The PDK used here is ASAP7 with modified .lib files: the timing, capacitance and power values were changed, while the .lef, .gds and wire RC files are unchanged. All results below are for the modified .lib, and differ from what the original PDK gives.

===== src/rtl/mkio_bus_switch_pkg.sv =====
// Shared types and sizing helpers for the MKIO redundant-bus switch.
package mkio_bus_switch_pkg;

  typedef enum logic [1:0] {
    ST_IDLE    = 2'd0,
    ST_RX_LOCK = 2'd1,
    ST_TX      = 2'd2,
    ST_TAIL    = 2'd3
  } state_t;

  localparam int N_CH_MAX = 8;

  // Width of a counter that must hold 0..max_val.
  function automatic int cnt_w(input int max_val);
    return (max_val < 2) ? 1 : $clog2(max_val + 1);
  endfunction

endpackage


===== src/rtl/mkio_bus_switch_line_sync.sv =====
// Two-flop synchroniser for one bus channel's receiver pair, plus the
// enable-masked activity flag.
module mkio_bus_switch_line_sync (
  input  logic clk,
  input  logic di1,
  input  logic di0,
  input  logic en,
  output logic di1_s,
  output logic di0_s,
  output logic active
);

  logic di1_m;
  logic di0_m;

  // Metastability chain only; cleared implicitly once the lines go quiet.
  always_ff @(posedge clk) begin
    di1_m <= di1;
    di0_m <= di0;
    di1_s <= di1_m;
    di0_s <= di0_m;
  end

  assign active = en & (di1_s | di0_s);

endmodule


===== src/rtl/mkio_bus_switch.sv =====
// N-channel MKIO redundant-bus front end: locks onto the channel carrying
// the incoming word, replies on that channel only, then blanks the receiver.
//
// state      | meaning
// IDLE       | no channel locked; waiting for activity or a reply request
// RX_LOCK    | receiving on lock_ch; silence and override timers running
// TX         | core stream routed to lock_ch's transmitter
// TAIL       | post-transmit blanking, all receivers and transmitters off
module mkio_bus_switch
  import mkio_bus_switch_pkg::*;
#(
  parameter  int N_CH        = 2,
  parameter  int SILENCE_CYC = 64,
  parameter  int SWITCH_CYC  = 24,
  parameter  int TAIL_CYC    = 5,
  localparam int CH_W        = (N_CH > 1) ? $clog2(N_CH) : 1
) (
  input  logic            clk,
  input  logic            reset,
  input  logic [N_CH-1:0] ch_en,
  input  logic [N_CH-1:0] di1,
  input  logic [N_CH-1:0] di0,
  output logic [N_CH-1:0] do1,
  output logic [N_CH-1:0] do0,
  output logic [N_CH-1:0] rx_strob,
  output logic [N_CH-1:0] tx_inhibit,
  output logic            di1_core,
  output logic            di0_core,
  input  logic            do1_core,
  input  logic            do0_core,
  input  logic            tx_busy,
  output logic            locked,
  output logic [CH_W-1:0] lock_ch,
  output logic [N_CH-1:0] activity,
  output logic            switch_evt,
  output logic            tx_err
);

  localparam int SIL_W = cnt_w(SILENCE_CYC);
  localparam int SW_W  = cnt_w(SWITCH_CYC);
  localparam int TL_W  = cnt_w(TAIL_CYC);

  state_t            state;
  logic [N_CH-1:0]   di1_s;
  logic [N_CH-1:0]   di0_s;
  logic [N_CH-1:0]   act;
  logic [N_CH-1:0]   ch_en_q;
  logic [N_CH-1:0]   lock_mask;
  logic [SIL_W-1:0]  sil_cnt;
  logic [SW_W-1:0]   ovr_cnt [N_CH];
  logic [TL_W-1:0]   tail_cnt;
  logic              busy_q;
  logic              lock_en;
  logic              any_act;
  logic [CH_W-1:0]   low_act;
  logic              sw_hit;
  logic [CH_W-1:0]   sw_ch;

  for (genvar g = 0; g < N_CH; g++) begin : g_sync
    mkio_bus_switch_line_sync u_sync (
      .clk    (clk),
      .di1    (di1[g]),
      .di0    (di0[g]),
      .en     (ch_en[g]),
      .di1_s  (di1_s[g]),
      .di0_s  (di0_s[g]),
      .active (act[g])
    );
  end

  assign lock_en   = ch_en[lock_ch];
  assign lock_mask = N_CH'(1) << lock_ch;

  // Descending scan so the lowest qualifying index is the one left standing.
  always_comb begin
    any_act = |act;
    low_act = '0;
    sw_hit  = 1'b0;
    sw_ch   = '0;
    for (int i = N_CH - 1; i >= 0; i--) begin
      if (act[i]) low_act = CH_W'(i);
      if (act[i] && (CH_W'(i) != lock_ch) && (ovr_cnt[i] == SW_W'(SWITCH_CYC - 1))) begin
        sw_hit = 1'b1;
        sw_ch  = CH_W'(i);
      end
    end
  end

  always_ff @(posedge clk) begin
    if (reset) begin
      state      <= ST_IDLE;
      lock_ch    <= '0;
      sil_cnt    <= '0;
      tail_cnt   <= '0;
      for (int i = 0; i < N_CH; i++) ovr_cnt[i] <= '0;
      busy_q     <= 1'b0;
      ch_en_q    <= ch_en;
      do1        <= '0;
      do0        <= '0;
      switch_evt <= 1'b0;
      tx_err     <= 1'b0;
    end else begin
      busy_q     <= tx_busy;
      ch_en_q    <= ch_en;
      do1        <= '0;
      do0        <= '0;
      switch_evt <= 1'b0;
      tx_err     <= 1'b0;
      case (state)
        ST_IDLE: begin
          if (tx_busy && !busy_q) begin
            if (lock_en) state <= ST_TX;
            else         tx_err <= 1'b1;
          end else if (any_act) begin
            state   <= ST_RX_LOCK;
            lock_ch <= low_act;
            sil_cnt <= '0;
            for (int i = 0; i < N_CH; i++) ovr_cnt[i] <= '0;
          end
        end
        ST_RX_LOCK: begin
          if (!lock_en) begin
            state <= ST_IDLE;
          end else if (tx_busy) begin
            state <= ST_TX;
          end else if (sw_hit) begin
            lock_ch    <= sw_ch;
            switch_evt <= 1'b1;
            sil_cnt    <= '0;
            for (int i = 0; i < N_CH; i++) ovr_cnt[i] <= '0;
          end else begin
            for (int i = 0; i < N_CH; i++) begin
              if (act[i] && (CH_W'(i) != lock_ch)) begin
                if (ovr_cnt[i] != SW_W'(SWITCH_CYC - 1)) ovr_cnt[i] <= ovr_cnt[i] + 1'b1;
              end else begin
                ovr_cnt[i] <= '0;
              end
            end
            if (act[lock_ch])                            sil_cnt <= '0;
            else if (sil_cnt == SIL_W'(SILENCE_CYC - 1)) state   <= ST_IDLE;
            else                                         sil_cnt <= sil_cnt + 1'b1;
          end
        end
        ST_TX: begin
          // Losing the channel enable drops the drive on the same edge.
          if (!lock_en || !tx_busy) begin
            state    <= ST_TAIL;
            tail_cnt <= '0;
          end else begin
            do1 <= lock_mask & {N_CH{do1_core}};
            do0 <= lock_mask & {N_CH{do0_core}};
          end
        end
        ST_TAIL: begin
          if (tx_busy && lock_en)                     state    <= ST_TX;
          else if (tail_cnt == TL_W'(TAIL_CYC - 1))   state    <= ST_IDLE;
          else                                        tail_cnt <= tail_cnt + 1'b1;
        end
        default: state <= ST_IDLE;
      endcase
    end
  end

  assign locked     = (state != ST_IDLE);
  assign rx_strob   = (state == ST_TX || state == ST_TAIL) ? '0 : ch_en_q;
  assign tx_inhibit = (state == ST_TX) ? ~lock_mask : '1;
  assign di1_core   = (state == ST_RX_LOCK) && di1_s[lock_ch];
  assign di0_core   = (state == ST_RX_LOCK) && di0_s[lock_ch];
  assign activity   = act;

endmodule


===== config.mk =====
export PLATFORM = asap7
export DESIGN_NAME = mkio_bus_switch
export DESIGN_NICKNAME = d
export VERILOG_FILES = /design/src/rtl/mkio_bus_switch_pkg.sv /design/src/rtl/mkio_bus_switch_line_sync.sv /design/src/rtl/mkio_bus_switch.sv
export SDC_FILE = /design/constraint.sdc
export NUM_CORES = 1
export LEC_CHECK = 0
export ABC_AREA = 1
export CORE_MARGIN = 1.5
export CORE_UTILIZATION = 40
export CORNER = TC
export DETAILED_ROUTE_END_ITERATION = 7
export DONT_BUFFER_PORTS = 1
export GPL_TIMING_DRIVEN = 1
export HOLD_SLACK_MARGIN = 5.0
export SYNTH_ARGS = -nofsm -noshare
export SYNTH_HDL_FRONTEND = slang
export SYNTH_SLANG_ARGS = --single-unit
export TC_NLDM_LIB_FILES = /design/modified/asap7sc7p5t_AO_RVT_TT_nldm_211120.lib /design/modified/asap7sc7p5t_INVBUF_RVT_TT_nldm_220122.lib /design/modified/asap7sc7p5t_OA_RVT_TT_nldm_211120.lib /design/modified/asap7sc7p5t_SIMPLE_RVT_TT_nldm_211120.lib /design/modified/asap7sc7p5t_SEQ_RVT_TT_nldm_220123.lib

===== constraint.sdc =====
# times in ps, capacitances in fF
create_clock -name clk -period 570 [get_ports clk]
set_input_delay 57 -clock clk [delete_from_list [all_inputs] [get_ports clk]]
set_output_delay 57 -clock clk [all_outputs]
set_load 10 [all_outputs]

===== asap7_excerpts/config.mk =====
# Some lines of asap7/config.mk
# The design's config.mk overrides what is set with ?=.
export DONT_USE_CELLS          = *x1p*_ASAP7* *xp*_ASAP7*
export DONT_USE_CELLS          += SDF* ICG*
export PLACE_DENSITY ?= 0.60
export MIN_ROUTING_LAYER       ?= M2
export MIN_CLK_ROUTING_LAYER   ?= M4
export MAX_ROUTING_LAYER       ?= M7

===== asap7_excerpts/tech.lef =====
# Some lines of asap7/lef/asap7_tech_1x_201209.lef
LAYER M2
  TYPE ROUTING ;
  DIRECTION HORIZONTAL ;
  WIDTH 0.018 ;
  PITCH 0.045 0.036 ;
END M2
LAYER M3
  TYPE ROUTING ;
  DIRECTION VERTICAL ;
  PITCH 0.036 ;
  WIDTH 0.018 ;
END M3
LAYER M4
  TYPE ROUTING ;
  DIRECTION HORIZONTAL ;
  PITCH 0.048 ;
  WIDTH 0.024 ;
END M4
LAYER M5
  TYPE ROUTING ;
  DIRECTION VERTICAL ;
  PITCH 0.048 ;
  WIDTH 0.024 ;
END M5
LAYER M6
  TYPE ROUTING ;
  DIRECTION HORIZONTAL ;
  PITCH 0.064 ;
  WIDTH 0.032 ;
END M6
LAYER M7
  TYPE ROUTING ;
  DIRECTION VERTICAL ;
  PITCH 0.064 ;
  WIDTH 0.032 ;
  TYPE ROUTING ;
  DIRECTION VERTICAL ;
END M7
# Some lines of asap7/lef/asap7sc7p5t_28_R_1x_220121a.lef
SITE asap7sc7p5t
  CLASS CORE ;
  SIZE 0.054 BY 0.270 ;
END asap7sc7p5t

===== asap7_excerpts/setRC.tcl =====
# Some lines of asap7/setRC.tcl
# Resistance in kohm and capacitance in fF, per um of wire. Final timing uses extracted values instead.
set_layer_rc -layer M2 -resistance 4.62311E-02 -capacitance 1.84542E-01
set_layer_rc -layer M3 -resistance 3.63251E-02 -capacitance 1.53955E-01
set_layer_rc -layer M4 -resistance 2.03083E-02 -capacitance 1.89434E-01
set_layer_rc -layer M5 -resistance 1.93005E-02 -capacitance 1.71593E-01
set_layer_rc -layer M6 -resistance 1.18619E-02 -capacitance 1.76146E-01
set_layer_rc -layer M7 -resistance 1.25311E-02 -capacitance 1.47030E-01
set_wire_rc -signal -resistance 3.23151E-02 -capacitance 1.73323E-01
set_wire_rc -clock -resistance 5.13971E-02 -capacitance 1.44549E-01

===== asap7_excerpts/modified/cells.lib =====
/* Modified .lib (not the original ASAP7 values) */
/* Excerpt of the modified library that the flow read. It holds, for a selection of cell families,
   the type with the most instances after synthesis. Some cells of the worst setup path after layout
   are included. Some of that path's arcs have their delay table, with only the index points near
   the path's slews and loads. Of an arc's conditions, only those that set its delay on the path are
   kept. Further tables are examples, with their first few index points only. All files have the
   units and conditions of the first. Other cells, attributes and tables are omitted. */
/* /design/modified/asap7sc7p5t_AO_RVT_TT_nldm_211120.lib (modified) */
library (asap7sc7p5t_AO_RVT_TT_nldm_211120) {
  delay_model : table_lookup;
  capacitive_load_unit (1,ff);
  leakage_power_unit : "1pW";
  time_unit : "1ps";
  voltage_unit : "1V";
  nom_voltage : 0.7;
  lu_table_template (delay_template_7x7_x1) {
    variable_1 : input_net_transition;
    variable_2 : total_output_net_capacitance;
  }
  power_lut_template (power_template_7x7_x1) {
    variable_1 : input_transition_time;
    variable_2 : total_output_net_capacitance;
  }
  cell (AOI211x1_ASAP7_75t_R) {
    area : 0.17496;
    pin (Y) {
      direction : output;
      function : "(!A1 * !B * !C) + (!A2 * !B * !C)";
      max_capacitance : 46.08;
      timing () {
        related_pin : "B";
        timing_sense : negative_unate;
        timing_type : combinational;
        when : "(!A1 * A2 * !C)";
        cell_rise (delay_template_7x7_x1) {
          index_1 ("80, 160");
          index_2 ("2.88, 5.76");
          values ( \
            "40.0627, 57.6699", \
            "50.8685, 72.6002" \
          );
        }
      }
    }
    pin (A1) {
      direction : input;
      capacitance : 0.895274;
    }
    pin (A2) {
      direction : input;
      capacitance : 0.986513;
    }
    pin (B) {
      direction : input;
      capacitance : 0.959932;
    }
    pin (C) {
      direction : input;
      capacitance : 1.05097;
    }
  }
  cell (AOI21x1_ASAP7_75t_R) {
    area : 0.11664;
    leakage_power () {
      value : 344.059;
    }
    pin (Y) {
      direction : output;
      function : "(!A1 * !B) + (!A2 * !B)";
      max_capacitance : 23.04;
      internal_power () {
        related_pin : "B";
        when : "(!A1 * !A2)";
        rise_power (power_template_7x7_x1) {
          index_1 ("5, 10, 20");
          index_2 ("0.36, 0.72, 1.44");
          values ( \
            "0.218145, 0.221539, 0.225681", \
            "0.213204, 0.217426, 0.221245", \
            "0.212979, 0.212927, 0.214252" \
          );
        }
      }
    }
    pin (A1) {
      direction : input;
      capacitance : 1.21265;
    }
    pin (A2) {
      direction : input;
      capacitance : 1.04999;
    }
    pin (B) {
      direction : input;
      capacitance : 1.23646;
    }
  }
}
/* /design/modified/asap7sc7p5t_INVBUF_RVT_TT_nldm_220122.lib (modified) */
library (asap7sc7p5t_INVBUF_RVT_TT_nldm_211120) {
  lu_table_template (delay_template_7x7_x1) {
    variable_1 : input_net_transition;
    variable_2 : total_output_net_capacitance;
  }
  cell (BUFx2_ASAP7_75t_R) {
    area : 0.0729;
    leakage_power () {
      value : 201.91;
    }
    pin (Y) {
      direction : output;
      function : "A";
      max_capacitance : 92.16;
      timing () {
        related_pin : "A";
        timing_sense : positive_unate;
        timing_type : combinational;
        cell_rise (delay_template_7x7_x1) {
          index_1 ("5, 10, 20");
          index_2 ("1.44, 2.88");
          values ( \
            "20.2241, 24.1837", \
            "22.3471, 26.2235", \
            "26.2051, 30.1077" \
          );
        }
      }
    }
    pin (A) {
      direction : input;
      capacitance : 0.715934;
    }
  }
  cell (INVx1_ASAP7_75t_R) {
    area : 0.04374;
    leakage_power () {
      value : 142.221;
    }
    pin (Y) {
      direction : output;
      function : "!A";
      max_capacitance : 46.08;
    }
    pin (A) {
      direction : input;
      capacitance : 0.663323;
    }
  }
  cell (INVx3_ASAP7_75t_R) {
    area : 0.0729;
    pin (Y) {
      direction : output;
      function : "!A";
      max_capacitance : 92.16;
      timing () {
        related_pin : "A";
        timing_sense : negative_unate;
        timing_type : combinational;
        cell_fall (delay_template_7x7_x1) {
          index_1 ("40, 80, 160, 320");
          index_2 ("11.52, 23.04");
          values ( \
            "37.1691, 54.1093", \
            "50.1931, 72.1206", \
            "67.6327, 97.9536", \
            "90.014, 131.99" \
          );
        }
      }
    }
    pin (A) {
      direction : input;
      capacitance : 1.89054;
    }
  }
}
/* /design/modified/asap7sc7p5t_OA_RVT_TT_nldm_211120.lib (modified) */
library (asap7sc7p5t_OA_RVT_TT_nldm_211120) {
  lu_table_template (delay_template_7x7_x1) {
    variable_1 : input_net_transition;
    variable_2 : total_output_net_capacitance;
  }
  cell (OAI21x1_ASAP7_75t_R) {
    area : 0.11664;
    leakage_power () {
      value : 201.722;
    }
    pin (Y) {
      direction : output;
      function : "(!A1 * !A2) + (!B)";
      max_capacitance : 46.08;
      timing () {
        related_pin : "A1";
        timing_sense : negative_unate;
        timing_type : combinational;
        cell_rise (delay_template_7x7_x1) {
          index_1 ("5, 10, 20");
          index_2 ("0.72, 1.44, 2.88");
          values ( \
            "10.3316, 13.1814, 18.8372", \
            "11.8486, 14.727, 20.4185", \
            "14.9952, 18.023, 23.7343" \
          );
        }
      }
    }
    pin (A1) {
      direction : input;
      capacitance : 1.27926;
    }
    pin (A2) {
      direction : input;
      capacitance : 1.09537;
    }
    pin (B) {
      direction : input;
      capacitance : 1.43829;
    }
  }
}
/* /design/modified/asap7sc7p5t_SIMPLE_RVT_TT_nldm_211120.lib (modified) */
library (asap7sc7p5t_SIMPLE_RVT_TT_nldm_211120) {
  lu_table_template (delay_template_7x7_x1) {
    variable_1 : input_net_transition;
    variable_2 : total_output_net_capacitance;
  }
  power_lut_template (power_template_7x7_x1) {
    variable_1 : input_transition_time;
    variable_2 : total_output_net_capacitance;
  }
  cell (AND2x2_ASAP7_75t_R) {
    area : 0.08748;
    leakage_power () {
      value : 411.911;
    }
    pin (Y) {
      direction : output;
      function : "(A * B)";
      max_capacitance : 92.16;
      timing () {
        related_pin : "A";
        timing_sense : positive_unate;
        timing_type : combinational;
        cell_rise (delay_template_7x7_x1) {
          index_1 ("5, 10");
          index_2 ("1.44, 2.88");
          values ( \
            "27.274, 32.3033", \
            "28.9741, 33.9883" \
          );
        }
      }
    }
    pin (A) {
      direction : input;
      capacitance : 0.502659;
    }
    pin (B) {
      direction : input;
      capacitance : 0.547375;
    }
  }
  cell (NAND2x1_ASAP7_75t_R) {
    area : 0.08748;
    leakage_power () {
      value : 201.63;
    }
    pin (Y) {
      direction : output;
      function : "(!A) + (!B)";
      max_capacitance : 46.08;
      internal_power () {
        related_pin : "B";
        rise_power (power_template_7x7_x1) {
          index_1 ("5, 10");
          index_2 ("0.72, 1.44");
          values ( \
            "0.114398, 0.118949", \
            "0.109898, 0.113463" \
          );
        }
      }
    }
    pin (A) {
      direction : input;
      capacitance : 1.00008;
    }
    pin (B) {
      direction : input;
      capacitance : 1.00023;
    }
  }
  cell (NAND3x1_ASAP7_75t_R) {
    area : 0.16038;
    pin (Y) {
      direction : output;
      function : "(!A) + (!B) + (!C)";
      max_capacitance : 46.08;
      timing () {
        related_pin : "A";
        timing_sense : negative_unate;
        timing_type : combinational;
        cell_rise (delay_template_7x7_x1) {
          index_1 ("40, 80");
          index_2 ("5.76, 11.52, 23.04");
          values ( \
            "45.9094, 70.601, 119.456", \
            "61.176, 86.8292, 134.932" \
          );
        }
      }
    }
    pin (A) {
      direction : input;
      capacitance : 1.30652;
    }
    pin (B) {
      direction : input;
      capacitance : 1.27293;
    }
    pin (C) {
      direction : input;
      capacitance : 1.22008;
    }
  }
  cell (NOR2x1_ASAP7_75t_R) {
    area : 0.08748;
    leakage_power () {
      value : 158.381;
    }
    pin (Y) {
      direction : output;
      function : "(!A * !B)";
      max_capacitance : 46.08;
      timing () {
        related_pin : "A";
        timing_sense : negative_unate;
        timing_type : combinational;
        cell_rise (delay_template_7x7_x1) {
          index_1 ("5, 10, 20");
          index_2 ("0.72, 1.44, 2.88");
          values ( \
            "11.2054, 14.5927, 21.2658", \
            "13.0207, 16.4348, 23.1426", \
            "15.903, 19.702, 26.4458" \
          );
        }
      }
    }
    pin (A) {
      direction : input;
      capacitance : 1.20163;
    }
    pin (B) {
      direction : input;
      capacitance : 1.22062;
    }
  }
  cell (OR3x1_ASAP7_75t_R) {
    area : 0.08748;
    leakage_power () {
      value : 239.063;
    }
    pin (Y) {
      direction : output;
      function : "(A) + (B) + (C)";
      max_capacitance : 46.08;
      timing () {
        related_pin : "A";
        timing_sense : positive_unate;
        timing_type : combinational;
        cell_rise (delay_template_7x7_x1) {
          index_1 ("5, 10");
          index_2 ("0.72, 1.44, 2.88");
          values ( \
            "14.236, 17.5105, 23.7333", \
            "16.029, 19.2973, 25.53" \
          );
        }
      }
    }
    pin (A) {
      direction : input;
      capacitance : 0.65066;
    }
    pin (B) {
      direction : input;
      capacitance : 0.608368;
    }
    pin (C) {
      direction : input;
      capacitance : 0.608683;
    }
  }
  cell (XOR2x2_ASAP7_75t_R) {
    area : 0.16038;
    leakage_power () {
      value : 655.668;
    }
    pin (Y) {
      direction : output;
      function : "(A * !B) + (!A * B)";
      max_capacitance : 92.16;
      timing () {
        related_pin : "A";
        timing_sense : positive_unate;
        timing_type : combinational;
        when : "!B";
        cell_rise (delay_template_7x7_x1) {
          index_1 ("5, 10");
          index_2 ("1.44, 2.88");
          values ( \
            "25.981, 30.3872", \
            "27.3415, 31.7448" \
          );
        }
      }
    }
    pin (A) {
      direction : input;
      capacitance : 1.08659;
    }
    pin (B) {
      direction : input;
      capacitance : 1.147;
    }
  }
}
/* /design/modified/asap7sc7p5t_SEQ_RVT_TT_nldm_220123.lib (modified) */
library (asap7sc7p5t_SEQ_RVT_TT_nldm_220123) {
  lu_table_template (delay_template_7x7) {
    variable_1 : input_net_transition;
    variable_2 : total_output_net_capacitance;
  }
  power_lut_template (passive_power_template_7x1) {
    variable_1 : input_transition_time;
  }
  cell (DFFHQNx1_ASAP7_75t_R) {
    area : 0.2916;
    leakage_power () {
      value : 464.069;
    }
    pin (QN) {
      direction : output;
      function : "IQN";
      max_capacitance : 46.08;
      timing () {
        related_pin : "CLK";
        timing_sense : non_unate;
        timing_type : rising_edge;
        cell_rise (delay_template_7x7) {
          index_1 ("20, 40, 80");
          index_2 ("2.88, 5.76, 11.52");
          values ( \
            "99.6174, 120.11, 156.507", \
            "107.947, 128.433, 164.851", \
            "119.393, 139.886, 176.296" \
          );
        }
      }
    }
    pin (CLK) {
      direction : input;
      capacitance : 0.517462;
      internal_power () {
        when : "(!D * !QN)";
        fall_power (passive_power_template_7x1) {
          index_1 ("5, 10, 20");
          values ( \
            "0.539407, 0.536181, 0.530636" \
          );
        }
      }
    }
    pin (D) {
      direction : input;
      capacitance : 0.609116;
    }
    ff (IQN,IQNN) {
      clocked_on : "CLK";
      next_state : "!D";
    }
  }
}

# results with the modified .lib
Use of the excerpt's cells after synthesis
cells by type
  cell type         number  total area (µm²)
  INVx1             44      1.925
  DFFHQNx1          40      11.664
  NAND2x1           40      3.499
  AOI21x1           28      3.266
  NAND3x1           20      3.208
  NOR2x1            17      1.487
  OAI21x1           12      1.400
  AOI211x1          8       1.400
  OR3x1             7       0.612
  BUFx2             7       0.510
  AND2x2            6       0.525
  XOR2x2            5       0.802
  INVx3             1       0.073
  other types (20)  50      6.167
  all cells         285     36.537

Slew, load and delay along the final worst setup path
Loads are pin plus wire capacitance. Wire resistance can move a delay away from a plain table lookup.

launch
  path kind = register to register
  clock arrival at the launching flip-flop = 69.6 ps

arcs
  cell type  pins     edge in and out  input wire delay (ps)  slew at the input (ps)  fanout  output load (fF)  arc delay (ps)  arrival at the output (ps)
  DFFHQNx1   CLK->QN  rise->rise       0.0                    50.0                    8       8.30              147.0           216.6
  INVx3      A->Y     rise->fall       0.7                    130.9                   11      20.82             81.4            298.8
  AOI211x1   B->Y     fall->rise       1.8                    110.3                   3       3.63              49.0            349.6
  NAND3x1    A->Y     rise->fall       0.2                    67.1                    3       3.66              32.1            382.0
  NAND3x1    A->Y     fall->rise       0.2                    42.8                    5       5.97              47.6            429.8
  AOI21x1    A2->Y    rise->fall       0.6                    82.4                    8       12.55             55.4            485.8
  NAND2x2    B->Y     fall->rise       2.0                    87.5                    5       5.99              45.8            533.6
  NAND2x1    A->Y     rise->fall       0.2                    52.4                    1       1.39              18.5            552.3
  AOI21x1    A2->Y    fall->rise       0.2                    18.8                    1       0.85              13.5            566.0

at the end point
  arrival time = 566.1 ps
  required time = 617.9 ps
  slack = 51.9 ps

# results with the modified .lib
==> metrics.md <==
| Metric | Value |
|---|---|
| Outcome | finished, final reports clean |
| Worst hold path startpoint | di1[1] |
| Post-synth cell types | 33 |
| Setup TNS | 0 ps |
| Pwr/cell area | 5030 mW/mm² |
| DRT antenna net count | 0 |
| GRT Residual Overflow | 0 |
| Area Overhead vs Synth | 10.9% |
| Post-synthesis area per instance | 0.128 µm² |
| Yosys reg bits | 40 |
| Clk_skew | 7.17 ps |
| Hold depth | 3 |
| Reg2Reg Capture Point | ovr_cnt[1][3] |
| Filler instances | 425 |
| FF-to-FF setup slack | 52 ps |
| Area leader, netlist | DFFHQNx1 |
| Die X | 12.6 µm |
| H-tree levels | 2 |
| Setup crit end kind | flop |
| Crit path DAT | 566 ps |
| R2r worst-path depth | 8 |
| Via Count | 2298 |
| Final std cells w/o fill | 380 |
| Slew HR | 50.7% |
| Post-Syn Instances | 285 |
| Cts repair resizes | 0 |
| Worst-Margin Slew | 158 ps |
| Post-layout util | 46.4% |
| Hold Path Sink | g_sync[1].u_sync.di1_m |
| Startpoint Class | flop |
| CTS root buffer | BUFx2 |
| Slew Limit Fails | 0 |
| Synth Flop Type | DFFHQNx1 |
| DR WL/cell | 1.61 µm |
| Clk sinks | 40 |
| Final Net Count | 322 |
| Input/output buffers | 0 |
| Async set-reset flop share out of synthesis | 0% |
| Die height | 12.6 µm |
| GRT Resource Usage Total | 4.96% |
| Final Hold Fails | 0 |
| Clock latency at the later pin of the worst-skew pair | 71 ps |
| Unrepaired setup endpoints after global routing | no |
| WS Path Type | reg -> reg |
| Sequential cell area | 11.7 µm² |
| Synth top area cells | DFFHQNx1, NAND2x1, AOI21x1 |
| Share of layout cells above drive strength 1 | 22.1% |
| Worst hold path class | in -> reg |
| Worst R2R Start | lock_ch |
| DRC errors left | 0 |
| Cell Area, Synth | 36.5 µm² |
| Maximum clock frequency | 1930 MHz |
| Ports | 27 |
| Number of global-route vias before repair | 2239 |
| Post-synth top area share | 31.9% |
| First-pass GRT wire length | 1.05 mm |
| Placer Congestion | 0.504 |
| Total Die Area | 158 µm² |
| M2 wire length | 268 µm |
| Mapped Nets | 296 |
| Final wirelength | 611 µm |
| M3 WL | 276 µm |
| Wire length on M4 | 56 µm |
| Max IR drop VDD | 0.00153 V |
| Maximum root-to-sink buffer count | 2 |
| Total number of yosys warnings | 1 |
| Multi-input gate area | 21.8 µm² |
| Fin crit share | 90.9% |
| # setup viols final | 0 |
| CTS tree | built |
| Leakage | 69.6 nW |
| Initial core utilization | 41.9% |
| Ant. Diodes | 0 |
| Cell Rows | 34 |
| Initial DRC Count | 16 |
| Pin count of the biggest net entering global routing | 17 |
| DR pass1 iterations | 2 |
| Vias per cell | 6.05 |
| Tmin final | 518 ps |
| Detail Placement HPWL | 463 µm |
| Inst Count DP | 344 |
| CTS clk-pin slew, worst paths | 51 ps |
| Worst Path Required | 618 ps |
| Register area share after synthesis | 31.9% |
| Area of the core | 87.2 µm² |
| Max-cap violation count | 0 |
| Worst Path Max Fanout | 11 |
| CTS Buf Count | 5 |
## sequential cells by signal, summed over array words and instances (netlist names)
name                 flops
tail_cnt                 3
switch_evt               1
g_sync.u_sync.di0_s      2
ovr_cnt                 10
tx_err                   1
do1                      2
g_sync.u_sync.di0_m      2
do0                      2
state                    2
lock_ch                  1
busy_q                   1
g_sync.u_sync.di1_s      2
sil_cnt                  7
ch_en_q                  2
g_sync.u_sync.di1_m      2
## synthesized netlist by cell type (5+ instances only)
cell      count
BUFx2         7
AOI21x1      28
NOR2x1       17
AND3x1        5
DFFHQNx1     40
NAND2x2       6
XOR2x2        5
OR3x1         7
INVx1        44
NAND2x1      40
OAI21x1      12
AND2x2        6
AO21x1        7
NAND3x1      20
NOR3x1        6
AOI211x1      8
## metal layers
layer | vias to the layer above | share of wire [%] | GRT usage, %
M1 | 973 | - | -
M2 | 1247 | 44 | 11.9
M3 | 69 | 45 | 8.97
M4 | 9 | 9.2 | 2.43
M5 | 0 | 1.5 | 1.03
M6 | 0 | 0 | 0
M7 | - | 0 | 0
## worst max path at each step
stage / cells after the start / endpoint / from / slack (ps)
2_1_floorplan: 8 / sil_cnt[0] / state[1] / 141
3_5_place_dp: 8 / ovr_cnt[1][3] / lock_ch / 63
5_1_grt: 8 / ovr_cnt[1][3] / lock_ch / 27
6_report: 8 / ovr_cnt[1][3] / lock_ch / 52
4_1_cts: 8 / ovr_cnt[1][3] / lock_ch / 49
3_3_place_gp: 8 / ovr_cnt[1][0] / lock_ch / 75
## stage by stage
step                      setup WS (ps)  area [µm²]  total power, mW  hold slack, ps
after floorplan                     141        36.5            0.151            40.7
after global placement             75.4        37.7            0.154            40.7
after detailed placement           63.4        37.7            0.155            40.8
after CTS                          48.6        40.5            0.206            9.18
after global routing               26.6        40.5            0.212            5.64
final                              51.9        40.5            0.204            10.8
## where the power goes
part / total [mW] / internal (mW) / switching, mW
Sequential: 0.0868 / 0.0808 / 0.00593
Combinational: 0.0680 / 0.0147 / 0.0532
Clock: 0.0491 / 0.0167 / 0.0324
Total: 0.204 / 0.112 / 0.0915
## kinds of logic (layout without fill, tap and decap cells)
group,Yosys count,count (layout),share of synthesized area [%]
DFF,40,40,31.9
and+or+nand+nor,115,115,35.2
xor gates and xnor gates,7,7,3.07
AOI/OAI and AO/OA,64,64,21.3
buffers and inverters,59,86,8.54
## worst max-delay path: stages (launching register included)
cell,delay (ps)
DFFHQNx1,147
INVx3,81
AOI211x1,49
NAND3x1,32
NAND3x1,48
AOI21x1,55
NAND2x2,46
NAND2x1,18
AOI21x1,13
## cell usage in the layout, fill, tap and decap left out, drive strengths merged
cell	synthesis	layout
INV	48	50
NAND2	46	46
DFFHQN	40	40
BUF	11	36
AOI21	28	28
NAND3	22	22
NOR2	18	18
OAI21	12	12
AOI211	8	8
OR3	7	7
AO21	7	7
AND2	6	6
NOR3	6	6
XOR2	5	5
AND3	5	5
AOI22	3	3
OA21	3	3
OR4	2	2
XNOR2	2	2
OR2	1	1
AND4	1	1
AO32	1	1
AO22	1	1
OR5	1	1
OA211	1	1
## repair_timing
| item | 4_1_cts | 5_1_grt |
|---|---|---|
| hold endpoints to repair | 26 | 0 |
| setup buffers | 0 | 0 |
| hold buffers | 28 | 0 |
## layout make-up
type                            instances  area share (%)
Clock buffer                            6            1.33
Clock inverter                          2           0.432
Inverter                               48            5.36
Multi-Input combinational cell        186            53.7
Sequential cell                        40            28.8
Tap cell                               68            4.90
Timing Repair Buffer                   30            5.47
Note: power is estimated with default switching activity, not from simulation.
